--- src/rtl/tmds_decoder_if.sv ---
// Signal bundle between a 1:10 deserializer channel and the TMDS symbol decoder.
// master drives raw words and observes decoded symbols; slave is the decoder side.
interface tmds_decoder_if;
  logic [9:0] din;
  logic [7:0] dout;
  logic       c0;
  logic       c1;
  logic       blanking;
  logic       locked;
  logic [3:0] align_offset;

  modport master (
    output din,
    input  dout, c0, c1, blanking, locked, align_offset
  );

  modport slave (
    input  din,
    output dout, c0, c1, blanking, locked, align_offset
  );
endinterface

--- src/rtl/tmds_decoder.sv ---
// TMDS channel receiver: locks symbol alignment on runs of control tokens,
// then decodes each aligned 10-bit symbol to pixel data or the c0/c1 pair.
module tmds_decoder #(
  parameter int unsigned CTL_RUN      = 8,
  parameter int unsigned LOSS_TIMEOUT = 4096
) (
  input logic           clk,
  input logic           rst_n,
  tmds_decoder_if.slave bus
);
  localparam int unsigned LW = $clog2(LOSS_TIMEOUT);
  localparam logic [7:0]    RUN_LAST  = 8'(CTL_RUN - 1);
  localparam logic [LW-1:0] LOSS_LAST = LW'(LOSS_TIMEOUT - 1);

  typedef enum logic {SEARCH, LOCKED} state_t;

  state_t        state_q, state_d;
  logic [9:0]    cur_q, prev_q;
  logic [19:0]   win;
  logic [9:0]    sym;
  logic [3:0]    off_q, off_d;
  logic [7:0]    run_q, run_d;
  logic [LW-1:0] loss_q, loss_d;
  logic          is_tok;
  logic [1:0]    tok_c;
  logic [7:0]    d;
  logic [7:0]    data;
  logic [7:0]    dout_q;
  logic          c0_q, c1_q, blank_q;

  // Bit 0 of prev_q is the earliest bit on the wire.
  assign win = {cur_q, prev_q};
  assign sym = win[{1'b0, off_q} +: 10];

  always_comb begin
    is_tok = 1'b1;
    tok_c  = 2'b00;
    case (sym)
      10'b1101010100: tok_c = 2'b00;
      10'b0010101011: tok_c = 2'b01;
      10'b0101010100: tok_c = 2'b10;
      10'b1010101011: tok_c = 2'b11;
      default:        is_tok = 1'b0;
    endcase
  end

  always_comb begin
    d       = sym[9] ? ~sym[7:0] : sym[7:0];
    data    = '0;
    data[0] = d[0];
    for (int unsigned i = 1; i < 8; i++) begin
      data[i] = sym[8] ? (d[i] ^ d[i-1]) : ~(d[i] ^ d[i-1]);
    end
  end

  always_comb begin
    state_d = state_q;
    off_d   = off_q;
    run_d   = run_q;
    loss_d  = loss_q;
    case (state_q)
      SEARCH: begin
        if (is_tok) begin
          if (run_q == RUN_LAST) begin
            state_d = LOCKED;
            run_d   = '0;
          end else begin
            run_d = run_q + 8'd1;
          end
        end else begin
          run_d = '0;
          off_d = (off_q == 4'd9) ? 4'd0 : off_q + 4'd1;
        end
      end
      LOCKED: begin
        if (is_tok) begin
          loss_d = '0;
        end else if (loss_q == LOSS_LAST) begin
          state_d = SEARCH;
          loss_d  = '0;
          run_d   = '0;
        end else begin
          loss_d = loss_q + LW'(1);
        end
      end
      default: state_d = SEARCH;
    endcase
  end

  always_ff @(posedge clk or negedge rst_n) begin
    if (!rst_n) begin
      state_q <= SEARCH;
      cur_q   <= '0;
      prev_q  <= '0;
      off_q   <= '0;
      run_q   <= '0;
      loss_q  <= '0;
    end else begin
      state_q <= state_d;
      cur_q   <= bus.din;
      prev_q  <= cur_q;
      off_q   <= off_d;
      run_q   <= run_d;
      loss_q  <= loss_d;
    end
  end

  // Gated on the next state so the lock edge already carries the first decode
  // and the loss edge already shows forced blanking.
  always_ff @(posedge clk or negedge rst_n) begin
    if (!rst_n) begin
      dout_q  <= '0;
      c0_q    <= 1'b0;
      c1_q    <= 1'b0;
      blank_q <= 1'b1;
    end else if (state_d == LOCKED) begin
      blank_q <= is_tok;
      dout_q  <= is_tok ? 8'h00 : data;
      if (is_tok) begin
        c1_q <= tok_c[1];
        c0_q <= tok_c[0];
      end
    end else begin
      dout_q  <= '0;
      c0_q    <= 1'b0;
      c1_q    <= 1'b0;
      blank_q <= 1'b1;
    end
  end

  assign bus.dout         = dout_q;
  assign bus.c0           = c0_q;
  assign bus.c1           = c1_q;
  assign bus.blanking     = blank_q;
  assign bus.locked       = (state_q == LOCKED);
  assign bus.align_offset = off_q;
endmodule

--- src/flat_wrapper.sv ---
// flat-port wrapper written by rule: the top's interface ports become plain ports
module tmds_decoder_flat 
#(
  parameter int unsigned CTL_RUN      = 8,
  parameter int unsigned LOSS_TIMEOUT = 4096
)
  (clk, rst_n, bus_din, bus_dout, bus_c0, bus_c1, bus_blanking, bus_locked, bus_align_offset);
  tmds_decoder_if bus_i ();
  input logic clk;
  input logic rst_n;
  input wire logic [$bits(bus_i.din)-1:0] bus_din;
  output wire logic [$bits(bus_i.dout)-1:0] bus_dout;
  output wire logic [$bits(bus_i.c0)-1:0] bus_c0;
  output wire logic [$bits(bus_i.c1)-1:0] bus_c1;
  output wire logic [$bits(bus_i.blanking)-1:0] bus_blanking;
  output wire logic [$bits(bus_i.locked)-1:0] bus_locked;
  output wire logic [$bits(bus_i.align_offset)-1:0] bus_align_offset;
  assign bus_i.din = bus_din;
  assign bus_dout = bus_i.dout;
  assign bus_c0 = bus_i.c0;
  assign bus_c1 = bus_i.c1;
  assign bus_blanking = bus_i.blanking;
  assign bus_locked = bus_i.locked;
  assign bus_align_offset = bus_i.align_offset;
  tmds_decoder #(.CTL_RUN(CTL_RUN), .LOSS_TIMEOUT(LOSS_TIMEOUT)) u_core (.clk(clk), .rst_n(rst_n), .bus(bus_i));
endmodule
--- config.mk ---
export PLATFORM = asap7
export DESIGN_NAME = tmds_decoder_flat
export DESIGN_NICKNAME = d
export VERILOG_FILES = /design/src/rtl/tmds_decoder_if.sv /design/src/rtl/tmds_decoder.sv /design/src/flat_wrapper.sv
export SDC_FILE = /design/constraint.sdc
export NUM_CORES = 1
export LEC_CHECK = 0
export ABC_AREA = 0
export BUFFER_PORTS_ARGS = -buffer_cell BUFx2_ASAP7_75t_R
export CORE_MARGIN = 0.75
export CORE_UTILIZATION = 50
export CORNER = BC
export CTS_BUF_LIST = BUFx4_ASAP7_75t_R BUFx8_ASAP7_75t_R
export CTS_CLUSTER_DIAMETER = 40
export DETAILED_ROUTE_END_ITERATION = 8
export PLACE_DENSITY = 0.82
export SLEW_MARGIN = 20
export SYNTH_ARGS = -nofsm -noshare
export SYNTH_HDL_FRONTEND = slang
export SYNTH_SLANG_ARGS = --single-unit
--- constraint.sdc ---
# times in ps, capacitances in fF
create_clock -name clk -period 725 [get_ports clk]
set_input_delay 36.25 -clock clk [delete_from_list [all_inputs] [get_ports clk]]
set_output_delay 36.25 -clock clk [all_outputs]
set_load 5 [all_outputs]
After elaboration in Yosys (flattened, before gate mapping)
Cells that the tools add are included.

word-level totals
  bits of input ports = 12
  logic and storage cells = 74
  bits in registers = 56
  output and inout bits = 16

cells by class
  equal/unequal tests = 10
  add/subtract/negate cells = 3
  reduce and logical (&&, ||, !) cells = 3
  bitwise gates (word level) = 17
  muxes and demuxes = 30
  shift-type cells = 1

operator list
  cell                                                               count
  8-bit 2-to-1 mux                                                   7
  12-bit 2-to-1 mux                                                  2
  10-bit == test (second input constant)                             2
  20-bit by 5-bit indexed part select with 10-bit output             1
  1-bit 2-to-1 mux                                                   17
  8-bit case mux with 2 select lines                                 1
  12-bit by 1-bit adder with 12-bit output (second input constant)   1
  12-bit == test (second input constant)                             1
  10-bit by 8-bit == test with 1-bit output (second input constant)  1
  10-bit by 9-bit == test with 1-bit output (second input constant)  1
  1-bit NOT                                                          9
  8-bit by 1-bit adder with 8-bit output (second input constant)     1
  8-bit by 3-bit == test with 1-bit output (second input constant)   1
  8-bit NOT                                                          1
  1-bit bitwise XOR                                                  7
  2-bit inequality test (second input constant)                      3
  2-bit case mux with 3 select lines                                 1
  4-bit by 1-bit adder with 4-bit output (second input constant)     1
  4-bit == test (second input constant)                              1
  4-bit 2-to-1 mux                                                   1
  2-bit AND reduction                                                2
  4-bit OR reduction                                                 1
  1-bit case mux with 2 select lines                                 1

Depth between registers and ports, before layout
Gate-level depths: netlist of the first run.

  depth after elaboration = 8
  mapped depth = 13
  mapped depth without buffers = 11

Worst setup path before layout of the first run
Ideal clock, no wire load.

  path kind = register -> register
  from = reg u_core.off_q[0] (netlist: u_core.bus.align_offset[0])
  to = reg u_core.run_q[7]
  arrival = 294.7 ps
  required time = 710.2 ps
  library setup time = 14.8 ps
  cell stages (with the launch flop) = 14
  path slack = 415.5 ps
  buffers on the path = 3
  period minus slack after synthesis = 309.5 ps
  path through = DFFASRHQNx1 BUFx6f BUFx6f NAND2x1 OA21x2 AO22x1 OR2x2 AOI221x1 AND5x2 AOI22x1 AOI21x1 BUFx4f OAI21x1 OA211x2

on the way
  cells in the longest elaborated chain, start to end = 6

ends and longest elaborated chain
  item                                                                       RTL line             source
  from (decl)                                                                tmds_decoder.sv:21   logic [3:0] off_q, off_d;
  from (signal assigned)                                                     tmds_decoder.sv:95   off_q <= '0;
  from (signal assigned)                                                     tmds_decoder.sv:102  off_q <= off_d;
  20-bit by 5-bit indexed part select with 10-bit output *                   tmds_decoder.sv:33   assign sym = win[{1'b0, off_q} +: 10];
  10-bit == test, or another cell as far along                               tmds_decoder.sv:38   case (sym)
  4-bit OR reduction (no line) *                                             --
  1-bit 2-to-1 mux *                                                         tmds_decoder.sv:38
  8-bit 2-to-1 mux or 2-bit inequality test (tied branches)                  --
  8-bit case mux with 2 select lines or 2-bit AND reduction (tied branches)  --
  to (signal assigned)                                                       tmds_decoder.sv:103  run_q <= run_d;
  to (decl)                                                                  tmds_decoder.sv:22   logic [7:0] run_q, run_d;

Every way passes the cells marked *; elsewhere a longest branch is shown, timed or not.
A chain may end at the register's enable or synchronous reset.

Final worst setup path of the first run
  from = reg u_core.off_q[1] (netlist: u_core.bus.align_offset[1])
  to = reg u_core.run_q[4]

Same word-level chain as after synthesis.

==> results of run 1 <==
## power by group through the flow
stage          Clock [mW]  Sequential (mW)  Combinational, mW
2_1_floorplan           0           0.0945              0.379
3_3_place_gp            0            0.105              0.387
4_1_cts            0.0604            0.103              0.394
5_1_grt            0.0635            0.105              0.411
3_5_place_dp            0            0.106              0.391
6_report           0.0590            0.104              0.394
## worst max-delay path: cells and delay by family, from the launching register on
| kind | cells | cell delay [ps] |
|---|---|---|
| AOI/OAI and AO/OA | 6 | 214 |
| and+or+nand+nor | 3 | 78 |
| buffers and inverters | 1 | 61 |
| DFF | 1 | 88 |
## registers in the layout, indices dropped and copies added (netlist names)
signal / flops
u_core.bus.dout: 8
u_core.loss_q: 12
u_core.bus.blanking: 1
u_core.bus.c1: 1
u_core.prev_q: 10
u_core.cur_q: 10
u_core.bus.align_offset: 4
u_core.bus.locked: 1
u_core.run_q: 8
u_core.bus.c0: 1
## final cells by class
class                   count  area, um2  area share [%]
clock inverters             3      0.467           0.821
clock buffers               5      0.510           0.898
well taps                  72       2.10            3.70
repair buffers             48       3.51            6.19
flip-flops and latches     56       21.2            37.4
inverters                  38       1.68            2.95
tie cells                  56       2.45            4.31
multi-input cells         231       24.9            43.8
## cells by family (layout without fill, tap and decap cells)
| kind of cell | count (synthesis) | after routing | share of synthesized area [%] |
|---|---|---|---|
| other cells | 1 | 56 | 0.0889 |
| buf+inv | 54 | 94 | 6.28 |
| compound gates | 108 | 108 | 25.1 |
| simple gates | 109 | 109 | 20.8 |
| flops | 56 | 56 | 43.1 |
| xor+xnor | 14 | 14 | 4.56 |
## cell usage after synthesis (all sizes together) (12+ instances only)
library cell,n,area (um2)
XNOR2,13,2.08
NAND2,26,2.39
INV,38,1.68
BUF,16,1.41
DFFASRHQN,56,21.2
OA211,13,1.52
AND2,30,2.62
OR3,12,1.05
AND3,13,1.14
AOI21,15,1.75
OA21,19,1.94
AO21,26,2.27
## metal layers
layer	wire [um]	share of wire [%]
M2	292	36
M3	426	53
M4	73	9.0
M5	15	1.9
M6	0	0
M7	0	0
## metrics by stage
stage,util [%],setup slack (ps),std cells
after detailed placement,56.6,272,481
after global placement,56.6,282,481
after floorplan,-,416,397
after CTS,59.1,269,509
final,59.1,263,509
after global routing,59.1,249,509
## what timing repair did
item / 4_1_cts / 5_1_grt
hold endpoints to repair: 10 / 0
setup buffers: 0 / 0
hold buffers: 20 / 0
## worst max path at each step
| stage | end | slack, ps | startpoint |
|---|---|---|---|
| after floorplan | u_core.run_q[7] | 416 | u_core.bus.align_offset[0] |
| after global placement | u_core.run_q[4] | 282 | u_core.bus.align_offset[1] |
| after detailed placement | u_core.run_q[4] | 272 | u_core.bus.align_offset[1] |
| after CTS | u_core.run_q[4] | 269 | u_core.bus.align_offset[1] |
| after global routing | u_core.run_q[4] | 249 | u_core.bus.align_offset[1] |
| final | u_core.run_q[4] | 263 | u_core.bus.align_offset[1] |
==> qor.csv, run 1 <==
metric;value;unit
status;finished clean;
Syn Inst Count;342;
Setup TNS;0;ps
FF-to-FF path depth;10;
Switching Share;42.7;%
Slew HR;37.6;%
M2 usage;17.6;%
hold path cells;3;
clock buffer count from CTS;5;
gr busiest metal;M2;
DIE AREA;130;um2
area grow syn2layout;15.4;%
Max Slew Vio Count;0;
Critical Path Start Type;flip-flop;
RD Place Congestion;0.559;
Internal Power;319;uW
synthesized cell area;49.2;um2
Final #Nets;448;
clock tree buffer depth;2;
height of the die;11.4;um
fin area;56.8;um2
CTS tree;done;
grt total ovfl;0;
WP data required;758;ps
total track usage;7.89;%
root buf cell;BUFx4;
final hold slack;10.7;ps
CP peak stage delay;88;ps
Via density;6.55;
Max Clock Freq;2170;MHz
RR Endpoint;u_core.run_q[4];
post-placement cell area;54.4;um2
final hold vios;0;
Least-Margin Pin Slew;200;ps
element type at the critical path end;flip-flop;
FFs w/ async S/R, synth;100;%
vias in the first global route;3127;
Worst Setup Path Type;reg2reg;
worst skew pair latency;45;ps
crit-path cells;INVx1 -> OA211x2 -> OR3x1 -> OA211x2 -> AOI21x1 -> AND5x2 -> AOI22x1 -> AOI21x1 -> OR3x1 -> OA211x2;
HP Class;in2reg;
antenna violation net count after detailed routing;0;
Final period util;63.7;%
DRC;0;
Sink Count;56;
r2r setup slk;263;ps
antenna cells;0;
global-route wire length before repair;1400;um
fill count;499;
maximum vdd drop;3790;uV
worst r2r src;u_core.bus.align_offset[1];
pwr/cell area;9800;nW/um2
CTS HTree Levels;2;
GR Util M3;17.3;%
Final Critical Period;462;ps
net switching power;238;uW
setup violators final;0;
hpwl dp;604;um
Max-Cap Viols;0;
synth unique cells;37;
die width;11.4;um
Hold Path End;u_core.cur_q[0];
CP arrival;495;ps
num ports;28;
Routed WL;808;um
Syn Area/Cell;0.144;um2
leakage;27.5;nW
RSZ-0062 raised after global routing;no;
Comb pwr share;70.8;%
Layout Skew;3.95;ps
Synth Flop Type;DFFASRHQNx1;
per-cell routed wire length;1.59;um
Initial DRC Count;80;
commonest cells after routing, fill and taps aside;DFFASRHQNx1, TIEHIx1, BUFx2, INVx1, AND2x2;
CTS clock-pin slew for the worst setup and hold paths;24;ps
Worst Hold Launch;bus_din[0];
# rows;36;
M4 Use GR;1.83;%
Core Area;96.1;um2
Seq cells post-synth;56;
sequential area share after synthesis;43.1;%
Vias;3332;
share of cells above drive strength 1;33.4;%
DR pass1 iterations;4;
crit-path most repeated cell;OA211x2;
Clk pwr share;10.6;%
Total Power;557;uW
initial core utilization;51.2;%
largest net degree at the start of global routing;57;
IO Port Bufs;27;
CTS resizes;0;
Sequential Power Share;18.6;%
CP max FO;21;
Critical-path top delay cell;DFFASRHQNx1;
Synth warnings;1;
(Power assumes the default switching activity.)
==> inputs of run 2 (changes only) <==
clock period = 440 ps   (was 725 ps; I/O delays follow)
==> run 2 against run 1 <==
  * Core utilization up 1.3 points
  * Sequential power up 57%
  * Combinational power up 68%
  * Clock power up 86%
  * Largest cell class unchanged
  * Highest routed layer unchanged
==> qor.csv, run 2 (same netlist as run 1, synthesis figures left out) <==
metric;value;unit
status;finished clean;
Final Critical Period;390;ps
height of the die;11.4;um
RSZ-0062 raised after global routing;no;
Layout Skew;4.78;ps
clock tree buffer depth;2;
Critical Path Start Type;flip-flop;
total track usage;8.10;%
area of the multi-input gates;24.9;um2
antenna cells;0;
M4 Use GR;2.14;%
HP Class;in2async;
RD Place Congestion;0.562;
Setup Buffers After CTS;0;
Sink Count;56;
Util after Layout;60.4;%
CP max FO;17;
setup violators final;0;
Core Area;96.1;um2
fill count;473;
M2 usage;18.2;%
Routed WL;819;um
Largest register FFs;12;
vias in the first global route;3231;
CP arrival;433;ps
final hold vios;0;
fin area;58.0;um2
Slew HR;38.4;%
grt total ovfl;0;
clock buffer count from CTS;5;
Least-Margin Pin Slew;197;ps
die width;11.4;um
leakage;28.4;nW
worst skew pair latency;46;ps
Max Clock Freq;2560;MHz
CTS resizes;0;
commonest cells after routing, fill and taps aside;BUFx2, DFFASRHQNx1, TIEHIx1, INVx1, AND2x2;
IO Port Bufs;27;
root buf cell;BUFx4;
GR Util M3;17.5;%
element type at the critical path end;flip-flop;
CTS HTree Levels;2;
Final period util;88.7;%
per-cell routed wire length;1.57;um
WP data required;483;ps
hpwl dp;620;um
Worst Setup Path Type;reg2reg;
DR pass1 iterations;3;
Final #Nets;462;
num ports;28;
Initial DRC Count;62;
area grow syn2layout;17.9;%
maximum vdd drop;6790;uV
top flop regs;u_core.loss_q x12, u_core.cur_q x10, u_core.prev_q x10;
initial core utilization;51.2;%
# rows;36;
Via density;6.58;
DRC;0;
CTS tree;done;
Vias;3442;
global-route wire length before repair;1460;um
antenna violation net count after detailed routing;0;
Top reg by flops;u_core.loss_q;
share of cells above drive strength 1;35.5;%
commonest non-fill, non-tap cell in the layout;BUFx2;
gr busiest metal;M2;
Register Area;21.2;um2
Max Slew Vio Count;0;
DIE AREA;130;um2
pwr/cell area;16100;nW/um2
Setup TNS;0;ps
post-placement cell area;54.7;um2
CTS clock-pin slew for the worst setup and hold paths;26;ps
Max-Cap Viols;0;
largest net degree at the start of global routing;57;
-- run 2: cell type report --
| class | instances | share of cell area, % |
|---|---|---|
| Timing Repair Buffer | 62 | 7.91 |
| Tie cell | 56 | 4.22 |
| Multi-Input combinational cell | 231 | 42.8 |
| Tap cell | 72 | 3.62 |
| Inverter | 38 | 2.89 |
| Clock buffer | 6 | 1.18 |
| Clock inverter | 2 | 0.754 |
| Sequential cell | 56 | 36.6 |
-- run 2: path summary, 6_finish.rpt --
| kind | startpoint | end | slack (ps) | cells past startpoint |
|---|---|---|---|---|
| hold / removal | rst_n | u_core.cur_q[5] | 5 | 1 |
| hold reg to reg | u_core.cur_q[3] | u_core.prev_q[3] | 35 | 1 |
| max in group asynchronous | rst_n | u_core.bus.blanking | 353 | 1 |
| min in group clk | bus_din[0] | u_core.cur_q[0] | 7 | 4 |
| setup / recovery | u_core.bus.align_offset[1] | u_core.bus.c0 | 50 | 11 |
| setup reg to reg | u_core.bus.align_offset[1] | u_core.bus.c0 | 50 | 11 |
-- run 2: worst max-delay path: stages (launching register included) --
cell	delay (ps)
DFFASRHQNx1	74
INVx1	52
OA211x2	48
OR3x1	20
OA211x2	28
AOI21x1	17
AND5x2	33
AOI22x1	13
BUFx3	27
NAND2x2	22
NOR2x2	20
AO32x1	27
-- run 2: metrics by stage --
step	setup slack, ps	instances	hold slack (ps)	power [mW]
after floorplan	131	397	-3.79	0.780
after global placement	60.0	485	23.0	0.819
after detailed placement	55.0	485	23.1	0.823
after CTS	53.2	523	7.67	0.936
after global routing	37.3	523	6.82	0.971
final	49.9	523	4.61	0.936
-- run 2: repair_timing --
action	4_1_cts	5_1_grt
hold buffers	30	0
endpoints found under the hold margin	10	0
setup endpoints to repair	0	0
-- run 2: per-layer routing --
metal	vias up	part of all wire, %	wire [um]
M1	1341	-	-
M2	1886	36	297
M3	197	53	434
M4	18	9.2	75
M5	0	1.3	11
M6	0	0	0
M7	-	0	0
-- run 2: power by group --
group / leakage, nW / total (mW) / internal, mW / switching (mW)
logic: 21.6 / 0.663 / 0.357 / 0.307
registers: 6.07 / 0.163 / 0.142 / 0.0211
clock network: 0.714 / 0.110 / 0.0423 / 0.0673
